<file path="src/rtl/hough_pkg.sv">
// Shared types and fixed-point constants for the Hough line raster.
package hough_pkg;

    // Signed pixel coordinate width.
    localparam int COORD_W = 12;
    // Signed sin/cos width, Q2.(TRIG_W-2).
    localparam int TRIG_W  = 16;
    // Fractional bits of sin/cos; 1.0 == 2**FRAC.
    localparam int FRAC    = 14;

    typedef logic signed [COORD_W-1:0] coord_t;
    typedef logic signed [TRIG_W-1:0]  trig_t;

    typedef enum logic [2:0] {
        IDLE,
        INIT,
        SWEEP,
        FLUSH,
        DONE
    } raster_state_t;

endpackage

</file>
<file path="src/rtl/hough_coord_round.sv">
// Turns a fixed-point accumulator into a rounded pixel coordinate (round half
// up) and flags whether that coordinate lies inside 0..LIMIT.
module hough_coord_round
    import hough_pkg::*;
#(
    parameter int ACC_W = COORD_W + FRAC + 12,
    parameter int LIMIT = 1000
) (
    input  logic signed [ACC_W-1:0] acc,
    output coord_t                  coord,
    output logic                    in_range
);

    localparam logic signed [ACC_W-1:0] HALF = ACC_W'(2 ** (FRAC - 1));
    localparam logic signed [ACC_W-1:0] LIM  = ACC_W'(LIMIT);

    logic signed [ACC_W-1:0] rounded;

    // Arithmetic shift floors, so adding one half first rounds half up,
    // including for negative accumulators.
    assign rounded  = (acc + HALF) >>> FRAC;
    // The full-width value is range-checked so that far-off-image points
    // cannot alias into the image through truncation.
    assign in_range = (rounded[ACC_W-1] == 1'b0) && (rounded <= LIM);
    assign coord    = rounded[COORD_W-1:0];

endmodule

</file>
<file path="src/rtl/hough_line_raster.sv">
// Rasterises one detected Hough line: sweeps j over [J_MIN,J_MAX], generates
// x = x0 - j*sin, y = y0 + j*cos, clips to the image, drops consecutive
// duplicates and streams pixels over a valid/ready interface.
module hough_line_raster
    import hough_pkg::*;
#(
    parameter int J_W   = 12,
    parameter int J_MIN = -1000,
    parameter int J_MAX = 1000,
    parameter int X_MAX = 1000,
    parameter int Y_MAX = 1000
) (
    input  logic                      clk,
    input  logic                      reset,
    input  logic                      line_valid,
    output logic                      line_ready,
    input  logic signed [COORD_W-1:0] x0,
    input  logic signed [COORD_W-1:0] y0,
    input  logic signed [TRIG_W-1:0]  cos,
    input  logic signed [TRIG_W-1:0]  sin,
    output logic                      pix_valid,
    input  logic                      pix_ready,
    output logic [COORD_W-1:0]        pix_x,
    output logic [COORD_W-1:0]        pix_y,
    output logic                      busy,
    output logic                      line_done,
    output logic [15:0]               pix_count
);

    localparam int ACC_W = COORD_W + FRAC + J_W;

    localparam logic signed [ACC_W-1:0] J_MIN_ACC = ACC_W'(J_MIN);
    localparam logic signed [J_W-1:0]   J_FIRST   = J_W'(J_MIN);
    localparam logic signed [J_W-1:0]   J_LAST    = J_W'(J_MAX);

    raster_state_t           state;
    coord_t                  x0_r, y0_r;
    trig_t                   cos_r, sin_r;
    logic signed [ACC_W-1:0] ax, ay;
    logic signed [J_W-1:0]   j;
    logic                    has_last;

    coord_t cand_x, cand_y;
    logic   x_in, y_in;
    logic   stall, is_new, emit;

    hough_coord_round #(.ACC_W(ACC_W), .LIMIT(X_MAX)) u_round_x (
        .acc      (ax),
        .coord    (cand_x),
        .in_range (x_in)
    );

    hough_coord_round #(.ACC_W(ACC_W), .LIMIT(Y_MAX)) u_round_y (
        .acc      (ay),
        .coord    (cand_y),
        .in_range (y_in)
    );

    // The held pixel doubles as the last-emitted pixel for duplicate removal.
    assign stall  = pix_valid & ~pix_ready;
    assign is_new = ~has_last | (cand_x != pix_x) | (cand_y != pix_y);
    assign emit   = x_in & y_in & is_new;

    // Status decoded straight from the state so line_ready rises in the very
    // first cycle after reset is released.
    assign line_ready = (state == IDLE) & ~reset;
    assign busy       = (state != IDLE);
    assign line_done  = (state == DONE);

    // Line FSM, sweep accumulators and pixel output register.
    // NOTE: all state here is updated with non-blocking assignments so every
    // register samples the pre-edge values of the others.
    always_ff @(posedge clk) begin
        if (reset) begin
            state     <= IDLE;
            pix_valid <= 1'b0;
            pix_x     <= '0;
            pix_y     <= '0;
            pix_count <= '0;
            has_last  <= 1'b0;
            x0_r      <= '0;
            y0_r      <= '0;
            cos_r     <= '0;
            sin_r     <= '0;
            ax        <= '0;
            ay        <= '0;
            j         <= J_FIRST;
        end else begin
            case (state)
                IDLE: begin
                    if (line_valid) begin
                        x0_r      <= x0;
                        y0_r      <= y0;
                        cos_r     <= cos;
                        sin_r     <= sin;
                        pix_count <= '0;
                        has_last  <= 1'b0;
                        state     <= INIT;
                    end
                end
                INIT: begin
                    ax    <= (ACC_W'(x0_r) <<< FRAC) - J_MIN_ACC * ACC_W'(sin_r);
                    ay    <= (ACC_W'(y0_r) <<< FRAC) + J_MIN_ACC * ACC_W'(cos_r);
                    j     <= J_FIRST;
                    state <= SWEEP;
                end
                SWEEP: begin
                    if (!stall) begin
                        if (emit) begin
                            pix_x     <= cand_x;
                            pix_y     <= cand_y;
                            pix_valid <= 1'b1;
                            pix_count <= pix_count + 16'd1;
                            has_last  <= 1'b1;
                        end else begin
                            pix_valid <= 1'b0;
                        end
                        if (j == J_LAST) begin
                            state <= FLUSH;
                        end else begin
                            ax <= ax - ACC_W'(sin_r);
                            ay <= ay + ACC_W'(cos_r);
                            j  <= j + J_W'(1);
                        end
                    end
                end
                FLUSH: begin
                    if (!pix_valid) begin
                        state <= DONE;
                    end else if (pix_ready) begin
                        pix_valid <= 1'b0;
                    end
                end
                DONE: begin
                    state <= IDLE;
                end
                default: begin
                    state <= IDLE;
                end
            endcase
        end
    end

endmodule

</file>
<file path="config.mk">
export PLATFORM = ihp-sg13g2
export DESIGN_NAME = hough_line_raster
export DESIGN_NICKNAME = d
export VERILOG_FILES = /design/src/rtl/hough_pkg.sv /design/src/rtl/hough_coord_round.sv /design/src/rtl/hough_line_raster.sv
export SDC_FILE = /design/constraint.sdc
export NUM_CORES = 1
export LEC_CHECK = 0
export BUFFER_PORTS_ARGS = -buffer_cell sg13g2_buf_2
export CORE_ASPECT_RATIO = 0.5
export CORE_MARGIN = 20
export CORE_UTILIZATION = 58
export CTS_BUF_LIST = sg13g2_buf_4 sg13g2_buf_8
export CTS_CLUSTER_DIAMETER = 150
export CTS_CLUSTER_SIZE = 7
export DETAILED_ROUTE_END_ITERATION = 8
export PLACE_DENSITY_LB_ADDON = 0.2
export SYNTH_ARGS = -nofsm -noshare
export SYNTH_HDL_FRONTEND = slang
export SYNTH_SLANG_ARGS = --single-unit
</file>
<file path="constraint.sdc">
create_clock -name clk -period 3 [get_ports clk]
set_input_delay 0.3 -clock clk [delete_from_list [all_inputs] [get_ports clk]]
set_output_delay 0.3 -clock clk [all_outputs]
set_load 0.05 [all_outputs]
</file>
==> flow_metrics.tcl, run 1 <==
set metrics [dict create \
    status "complete, but fails checks" \
    violations "fanout limit, setup timing" \
    min_path_type "input pin to flop" \
    slew_viol_final 0 \
    ys.flop_type "dfrbpq_1" \
    dieArea_um2 77300 \
    ant_nets 0 \
    peakVddDrop_mv 8.74 \
    regArea_um2 9290 \
    cts_buffers 49 \
    p_per_area_nw_per_um2 267 \
    start_kind "flop" \
    syn-cell-area_um2 32300 \
    min_period_ns 3.48 \
    cts_htree_levels 5 \
    dp_hpwl_um 56800 \
    p_seq_share_pct 38.4 \
    wire_per_inst_um 23.5 \
    grt_pass1_wl_um 122000 \
    hold_viol 0 \
    boundaryPins 104 \
    cts_sinks 189 \
    die_h_um 207 \
    cap_viol_max_count 0 \
    crit_path_end_kind "flop" \
    yosysSeqAreaShare_pct 28.7 \
    ys_ff_latch 189 \
    maxSlewHeadroom_pct 82.9 \
    die-width_um 374 \
    placed_cells 3057 \
    via_count 20032 \
    hold_buffers 0 \
    synth.top_cell.area_share_pct 28.7 \
    finalNonFillerCells 3276 \
    portBuffers 103 \
    clkPwrFrac_pct 19.2 \
    grt_pass1_vias 19277 \
    fmax_ghz 0.287 \
    synth_cell_type_count 39 \
    ctsLongestPathBuffers 3 \
    place_congestion 0.511 \
    skew_ns 0.0127 \
    cts_root_buf "buf_8" \
    core_um2 54100 \
    gr-total-overflow 0 \
    area_growth_pct 19.8 \
    grt_max_degree 17 \
    grtUsageTotal_pct 12.9 \
    first_iter_violations 1385 \
    finalCritPeriodShare_pct 116 \
    n_tap_cell 0 \
    crit_required_ns 3.19 \
    clk-insertion-delay-late_ns 0.33 \
    fin_util_pct 71.5 \
    comb_power_share_pct 42.3 \
    p_leak_nw 1160 \
    drive_above_1_share_pct 10.2 \
    drt_pass1_iterations 5 \
    setup_viol_count_final 37 \
    arrival_ns 3.67 \
    cts_tree "built" \
    nNetsFinal 3335 \
    row_count 43 \
    multi_input_area_um2 20000 \
    drt-total-wl_um 77000 \
    sw_frac_of_total_pct 33.6 \
    clk_pin_slew_ns 0.04 \
    drc 0 \
    fillers 2713 \
    routed_via_density 6.11 \
    worstMarginPinSlew_ns 0.430 \
    rsz0062_at_grt "yes" \
    switching_power_mw 3.48 \
    syn_inst 2581 \
    antenna_found_initial 0 \
    worst_slack_ns -0.479 \
    drv_fanout 1 \
    critPathMaxFanout 8 \
    synthTopCellsByArea "dfrbpq_1 29%, xnor2_1 7.8%, nand2_1 6.3%" \
    path_class "flop to flop" \
    rrSetupSlack_ns -0.48 \
    n_antenna_cell 0 \
    power.internal_mw 6.87 \
    finalPower_mw 10.3 \
    synth_warnings 1 \
    yosys.area.top_type "dfrbpq_1" \
    start_util_pct 59.7 \
    avgSynthCellArea_um2 12.5 \
]
-- power by group through the flow --
stage,clock [mW],sequential (mW),combinational [mW]
floorplan,0,3.84,2.95
global placement,0,3.98,3.71
detailed placement,0,3.99,3.79
CTS,1.99,3.96,4.16
global route,2.11,4.00,4.79
finish,1.99,3.98,4.38
-- area by class of cell --
type                       count  area share [%]
timing repair buffer         784            16.4
inverter                      99            1.41
sequential                   189            24.0
clock inverter                 3          0.0422
clock buffer                  49            2.99
tie                          189            3.54
multi-input combinational   1963            51.6
-- Yosys cell counts (9+ instances only) --
cell type / instances
a21oi_1: 224
a22oi_1: 77
nor4_1: 36
nand3b_1: 27
nand2b_1: 61
buf_8: 13
mux2_1: 19
nand4_1: 51
nor3_1: 107
nor2_1: 227
and4_1: 12
xor2_1: 65
a221oi_1: 60
or3_1: 18
dfrbpq_1: 189
or2_1: 37
nand3_1: 65
buf_1: 262
and3_1: 25
xnor2_1: 173
inv_1: 96
nand2_1: 280
a21o_1: 57
buf_4: 19
and2_1: 62
nor2b_1: 64
buf_2: 34
or4_1: 9
o21ai_1: 192
-- per-layer routing --
metal | routed length (um) | GRT usage, % | share of wire, % | up-vias
Metal1 | - | - | - | 10073
Metal2 | 38000 | 32.0 | 49 | 9037
Metal3 | 32900 | 20.1 | 43 | 909
Metal4 | 6100 | 1.08 | 7.9 | 13
Metal5 | 38 | 0 | 0.049 | -
-- cells in the final DEF, fill, tap and decap left out, types with 12 or more instances in the layout --
master / synthesis / routed
and4_1: 12 / 12
xnor2_1: 173 / 173
a22oi_1: 77 / 77
nor3_1: 107 / 98
nand3b_1: 27 / 27
nand3_1: 65 / 65
inv_1: 96 / 98
nand4_1: 51 / 51
buf_1: 262 / 591
a21oi_2: 2 / 17
nor2_1: 227 / 222
dfrbpq_2: 0 / 17
a21oi_1: 224 / 209
or2_1: 37 / 37
buf_8: 13 / 67
dfrbpq_1: 189 / 172
nand2b_1: 61 / 60
a21o_1: 57 / 57
nor2b_1: 64 / 58
tiehi: 1 / 189
nor4_2: 3 / 13
o21ai_1: 192 / 192
and2_1: 62 / 61
and3_1: 25 / 24
a221oi_1: 60 / 60
nor4_1: 36 / 26
or3_1: 18 / 18
xor2_1: 65 / 65
buf_2: 34 / 168
nand2_1: 280 / 271
mux2_1: 19 / 19
-- path summary, 6_finish.rpt --
kind	from	endpoint	cells past startpoint
worst max-delay path	sin_r[8]	ax[36]	27
worst min-delay path	y0[4]	y0_r[4]	3
worst max register to register	sin_r[8]	ax[36]	27
worst min register to register	y0_r[4]	y0_r[4]	2
-- worst max-delay path, stage by stage, from the launching register on --
cell and delay [ns]:
dfrbpq_2 0.19, buf_1 0.08, buf_8 0.09, nand2b_1 0.08, a22oi_1 0.15, a21o_1 0.16
nand2_1 0.07, a221oi_1 0.24, buf_1 0.13, buf_2 0.08, nor3_2 0.04, a221oi_1 0.22
nand2b_1 0.12, a221oi_1 0.10, buf_2 0.12, o21ai_1 0.10, o21ai_1 0.07, or4_1 0.17
a221oi_1 0.15, buf_2 0.13, nor4_2 0.04, nor4_2 0.15, buf_2 0.14, a21oi_2 0.07
o21ai_1 0.10, a21o_1 0.16, buf_8 0.10, a221oi_1 0.06
-- cell families after synthesis --
logic type | Yosys count | share of synthesized area [%]
simple gates | 1094 | 29.8
compound gates | 612 | 19.3
other cells | 1 | 0.0225
mux | 19 | 1.07
buf+inv | 428 | 10.5
flops | 189 | 28.7
xor+xnor | 238 | 10.7
-- sequential cells by signal (all words and copies together) (netlist names) --
name,cells
ax,38
ay,38
cos_r,16
has_last,1
j,12
pix_count,16
pix_valid,1
pix_x,12
pix_y,12
sin_r,16
state,3
x0_r,12
y0_r,12
-- through the flow --
stage	hold WS (ns)	setup slack, ns	setup TNS (ns)	instance area, um2
floorplan	0.278	-0.0641	-0.601	33700
finish	0.139	-0.479	-12.96	38700
CTS	0.107	-0.259	-5.99	38500
detailed placement	0.292	-0.412	-9.27	35700
global route	0.0893	-0.733	-21.54	38700
global placement	0.286	-0.258	-5.03	35700
-- what timing repair did --
| action | 4_1_cts | 5_1_grt |
|---|---|---|
| cloned | 0 | 0 |
| endpoints found under the setup margin | 35 | 56 |
| hold endpoints to repair | 0 | 0 |
| resized for setup | 56 | 65 |
| setup buffers | 190 | 39 |
| pin swaps | 90 | 93 |
Note: power is estimated with default switching activity, not from simulation.
==> run 2: changes to the inputs <==
- PLACE_DENSITY: not set -> 0.8
- PLACE_DENSITY_LB_ADDON: 0.2 -> not set
==> run 2 against run 1 <==
Effect of this change: the run still ends with fanout limit, setup timing unresolved; sequential cell count unchanged; hold slack improved by 0.0065 ns; maximum frequency about the same; first-iteration DRC count decreased by 3.5%; die area unchanged; clock power about the same; via count decreased by 2.4%; final area decreased by 1.8%; final cell count decreased by 2.7%; power decreased by 2.1%; sequential share of layout area increased by 0.41 points; critical endpoint is now ax[33]; largest power group unchanged.
==> flow_metrics.tcl, run 2 (synthesis results as in run 1) <==
set metrics [dict create \
    status "complete, but fails checks" \
    violations "fanout limit, setup timing" \
    first_iter_violations 1336 \
    drc 0 \
    critPathMaxFanout 8 \
    ant_nets 0 \
    place_congestion 0.499 \
    boundaryPins 104 \
    worst_slack_ns -0.481 \
    grt_pass1_vias 18586 \
    core_um2 54100 \
    portBuffers 103 \
    worstMarginPinSlew_ns 0.540 \
    fin_util_pct 70.2 \
    fmax_ghz 0.287 \
    antenna_found_initial 0 \
    cts_tree "built" \
    grt-busiest-layer "Metal2" \
    clk-insertion-delay-late_ns 0.32 \
    die-width_um 374 \
    fillers 2765 \
    dieArea_um2 77300 \
    whs_endpoint "y0_r[5]" \
    maxSlewHeadroom_pct 78.4 \
    worstReg2RegEnd "ax[33]" \
    area_growth_pct 17.7 \
    wire_per_inst_um 22.9 \
    p_leak_nw 1190 \
    path_class "flop to flop" \
    via_count 19560 \
    grt_max_degree 17 \
    finalSetupTns_ns -10.93 \
    cts_root_buf "buf_8" \
    hold_viol 0 \
    cap_viol_max_count 0 \
    wl_metal4_um 5620 \
    n_tap_cell 0 \
    cts_sinks 189 \
    grt_pass1_wl_um 116000 \
    final_cell_mix "515 x buf_1, 276 x nand2_1, 218 x nor2_1" \
    wl_metal3_um 30600 \
    skew_ns 0.00653 \
    min_path_type "input pin to flop" \
    dp_hpwl_um 55900 \
    finalCritPeriodShare_pct 116 \
    cts_htree_levels 5 \
    grt_use_metal3_pct 18.6 \
    rrSetupSlack_ns -0.48 \
    cts_buffers 49 \
    nNetsFinal 3248 \
    ctsLongestPathBuffers 3 \
    pre_cts_ws_ns -0.405 \
    arrival_ns 3.67 \
    hold_buffers 0 \
    r2r-start "sin_r[8]" \
    drv_fanout 1 \
    gr-total-overflow 0 \
    mostFrequentLayoutCell "buf_1" \
    crit_path_end_kind "flop" \
    start_util_pct 59.7 \
    rsz0062_at_grt "yes" \
    reg2reg_depth 25 \
    setup_viol_count_final 34 \
    grtUsageTotal_pct 12.1 \
    use_metal2_pct 30.5 \
    n_antenna_cell 0 \
    min_period_ns 3.48 \
    min_from "y0[5]" \
    drt_pass1_iterations 5 \
    drt-total-wl_um 73000 \
    drive_above_1_share_pct 9.91 \
    die_h_um 207 \
    peakVddDrop_mv 10.9 \
    crit_required_ns 3.19 \
    start_kind "flop" \
    wl_metal2_um 36600 \
    finalPower_mw 10.1 \
    grtUsagemetal4_pct 0.922 \
    hold_depth 3 \
    slew_viol_final 0 \
    p_per_area_nw_per_um2 266 \
    reg_top3 "ax (38), ay (38)" \
    row_count 43 \
    clk_pin_slew_ns 0.03 \
    routed_via_density 6.13 \
]
[run 2: final cells by class]
type                    count  area, um2  area share [%]
clock buffers              49       1160            3.04
clock inverters             3       16.3          0.0429
inverters                  99        544            1.43
multi-input cells        1963      20000            52.5
flip-flops and latches    189       9280            24.4
tie cells                 189       1370            3.61
repair buffers            697       5690            15.0
[run 2: worst max path at each step]
stage	from	endpoint	cells past startpoint
after CTS	sin_r[8]	ax[33]	23
after floorplan	sin_r[8]	ax[26]	24
final	sin_r[8]	ax[33]	25
after global routing	sin_r[9]	ax[33]	25
after global placement	sin_r[7]	ax[33]	21
after detailed placement	sin_r[7]	ax[33]	21
[run 2: through the flow]
stage               hold slack [ns]  instance area, um2  std cells
global placement              0.287               35800       3055
finish                        0.146               38000       3189
detailed placement            0.295               35800       3055
global route                  0.106               38000       3189
CTS                           0.108               37600       3170
floorplan                     0.278               33700       2769
[run 2: where the power goes]
group | switching (mW) | internal (mW)
clock network | 0.774 | 1.20
logic | 2.37 | 1.80
registers | 0.217 | 3.76
total | 3.36 | 6.76
[run 2: worst max-delay path: stages, from the launching register on]
cell	delay, ns
dfrbpq_2	0.19
buf_1	0.09
nand2b_1	0.09
a22oi_1	0.17
a21o_1	0.18
nand2_1	0.07
a221oi_1	0.27
buf_1	0.14
buf_1	0.08
nor3_2	0.04
a21oi_2	0.09
o21ai_1	0.09
buf_2	0.12
mux2_1	0.15
nor2_1	0.05
o21ai_1	0.20
buf_1	0.14
a21oi_2	0.07
nor4_2	0.20
nor4_2	0.10
nor4_2	0.21
a21oi_2	0.13
o21ai_1	0.14
a21o_1	0.17
buf_8	0.10
a221oi_1	0.07
[run 2: routing by layer]
layer	share of wire (%)	up-vias
Metal1	-	9909
Metal2	50	8714
Metal3	42	918
Metal4	7.7	19
Metal5	0.18	-
[run 2: repair_timing]
item | in CTS | in global routing
setup buffers | 66 | 36
hold endpoints to repair | 0 | 0
gates resized for setup | 40 | 57
endpoints found under the setup margin | 34 | 63
pin swaps | 66 | 71
==> run 3: changes to the inputs <==
==> constraint.sdc (replaced) <==
create_clock -name clk -period 3 [get_ports clk]
set_input_delay 0.6 -clock clk [delete_from_list [all_inputs] [get_ports clk]]
set_output_delay 0.6 -clock clk [all_outputs]
set_load 0.05 [all_outputs]
==> run 3 against run 2 <==
Effect of this change: the flow still finishes with violations (fanout limit, setup timing); register-to-register slack about the same; core utilization grew 1.1 points; critical path depth increased by 1; die area unchanged; first-iteration DRC count rose by 6.2%; global-route usage up 0.52 points; clock skew increased by 0.018 ns; clock-buffer cell count is the same; sequential power barely moved; via count grew 2.9%; clock power about the same; critical path type unchanged.
==> flow_metrics.tcl, run 3 (synthesis results as in run 1) <==
set metrics [dict create \
    skew_ns 0.0243 \
    finalNonFillerCells 3258 \
    cts_tree "built" \
    finalCritPeriodShare_pct 116 \
    drv_fanout 1 \
    p_leak_nw 1170 \
    rsz0062_at_grt "yes" \
    path_depth 26 \
    grtUsageTotal_pct 12.7 \
    cts_sinks 189 \
    slew_viol_final 0 \
    comb_power_share_pct 42.2 \
    worst_slack_ns -0.474 \
    hold_viol 0 \
    grt_max_degree 17 \
    start_util_pct 59.7 \
    stdcell_area_um2 38600 \
    status "complete, but fails checks" \
    clk_pin_slew_ns 0.03 \
    place_congestion 0.494 \
    maxSlewHeadroom_pct 80.6 \
    clkPwrFrac_pct 19.0 \
    die-width_um 374 \
    n_tap_cell 0 \
    cp_top_family "compound AO/OA/AOI/OAI gates" \
    placed_cells 3053 \
    drt-total-wl_um 76400 \
    fillers 2720 \
    core_um2 54100 \
    violations "fanout limit, setup timing" \
    via_count 20129 \
    boundaryPins 104 \
    crit_required_ns 3.19 \
    hold_depth 1 \
    cap_viol_max_count 0 \
    drc 0 \
    dpl_cell_area_um2 35700 \
    drive_above_1_share_pct 10.4 \
    switching_power_mw 3.44 \
    arrival_ns 3.66 \
    first_iter_violations 1419 \
    cts_root_buf "buf_8" \
    dieArea_um2 77300 \
    peakVddDrop_mv 7.14 \
    path_class "flop to flop" \
    ant_nets 0 \
    grt_pass1_wl_um 121000 \
    cp_slowest_cell "dfrbpq_1" \
    power.internal_mw 6.82 \
    antenna_found_initial 0 \
    p_seq_share_pct 38.8 \
    crit_path_end_kind "flop" \
    die_h_um 207 \
    setup_viol_count_final 37 \
    cts_buffers 49 \
    gr-total-overflow 0 \
    critPathMaxFanout 4 \
    row_count 43 \
    grt_pass1_vias 19240 \
    drt_pass1_iterations 5 \
    min_period_ns 3.47 \
    final_cell_mix "569 x buf_1, 273 x nand2_1, 217 x nor2_1" \
    area_growth_pct 19.6 \
    ctsLongestPathBuffers 3 \
    pre_cts_ws_ns -0.384 \
    clk-insertion-delay-late_ns 0.33 \
    fmax_ghz 0.288 \
    timing.critical_path.slowest_cell_delay_ns 0.23 \
    nNetsFinal 3317 \
    reg_top3 "ax (38), ay (38)" \
    p_per_area_nw_per_um2 266 \
    sw_frac_of_total_pct 33.5 \
    dp_hpwl_um 55900 \
    wire_per_inst_um 23.5 \
    portBuffers 103 \
    finalPower_mw 10.3 \
    cp_num_buf_inv 7 \
    start_kind "flop" \
    reg2reg_depth 26 \
    n_antenna_cell 0 \
    cts_htree_levels 5 \
    routed_via_density 6.18 \
    worstMarginPinSlew_ns 0.487 \
    min_path_type "flop to flop" \
    mostFrequentLayoutCell "buf_1" \
    crit_top_cell "o21ai_1" \
]
==> run 3: changes by cell type in the layout (fill, tap and decap cells not counted), moves of 4 or more <==
cell	change
nor3_2	+4
buf_2	+13
nor4_1	+4
nor4_2	-4
nor3_1	-4
buf_1	+54
==> run 3: worst reg2reg max path, stage by stage (launching register included) <==
cell	delay [ns]
dfrbpq_1	0.23
xnor2_1	0.16
buf_1	0.12
nor2b_2	0.03
o21ai_1	0.14
buf_2	0.12
and2_1	0.09
a221oi_1	0.09
buf_2	0.12
buf_2	0.08
o21ai_1	0.16
nand3_1	0.17
and3_1	0.12
o21ai_1	0.15
o21ai_1	0.12
a221oi_1	0.14
buf_2	0.13
nor4_2	0.05
nor4_2	0.22
o21ai_1	0.14
nand4_1	0.08
nand4_1	0.12
buf_4	0.12
a21o_1	0.15
nand2b_2	0.14
buf_1	0.09
a22oi_1	0.07
==> run 3: worst paths after layout <==
kind,from,end,slack [ns]
max,cos_r[0],ay[26],-0.47
max reg2reg,cos_r[0],ay[26],-0.47
min reg2reg,pix_y[11],pix_y[11],0.30
min,pix_y[11],pix_y[11],0.30
==> run 3: timing repair <==
action,in CTS,in global routing
hold buffers,0,0
endpoints found under the setup margin,36,53
pin swaps,72,92
setup buffers,161,46
resized for setup,54,79
==> run 3: final cells by class <==
| type | instances | area, um2 | share of cell area, % |
|---|---|---|---|
| clock buffer | 49 | 1160 | 2.99 |
| clock inverter | 3 | 16.3 | 0.0423 |
| inverter | 99 | 546 | 1.41 |
| multi-input combinational | 1963 | 20000 | 51.7 |
| sequential | 189 | 9280 | 24.0 |
| tie | 189 | 1370 | 3.55 |
| timing repair buffer | 766 | 6270 | 16.2 |
==> run 3: power by group through the flow <==
stage | sequential, mW | clock [mW] | combinational [mW]
finish | 3.98 | 1.95 | 4.33
global route | 4.01 | 2.07 | 4.72
CTS | 3.97 | 1.96 | 4.04
detailed placement | 4.00 | 0 | 3.78
global placement | 3.99 | 0 | 3.68
floorplan | 3.84 | 0 | 2.95
==> run 3: per-layer routing <==
| metal | vias up | global-route usage, % | routed length [um] |
|---|---|---|---|
| Metal4 | 15 | 1.73 | 7260 |
| Metal1 | 10048 | - | - |
| Metal5 | - | 0 | 71 |
| Metal2 | 8948 | 31.4 | 37500 |
| Metal3 | 1118 | 19.0 | 31600 |
==> run 3: per-stage QoR <==
step	hold WS (ns)	util, %	TNS [ns]
floorplan	0.278	-	-0.601
global placement	0.287	66.0	-4.51
detailed placement	0.294	66.0	-8.85
CTS	0.301	70.7	-5.42
global route	0.317	71.3	-21.84
finish	0.298	71.3	-13.39
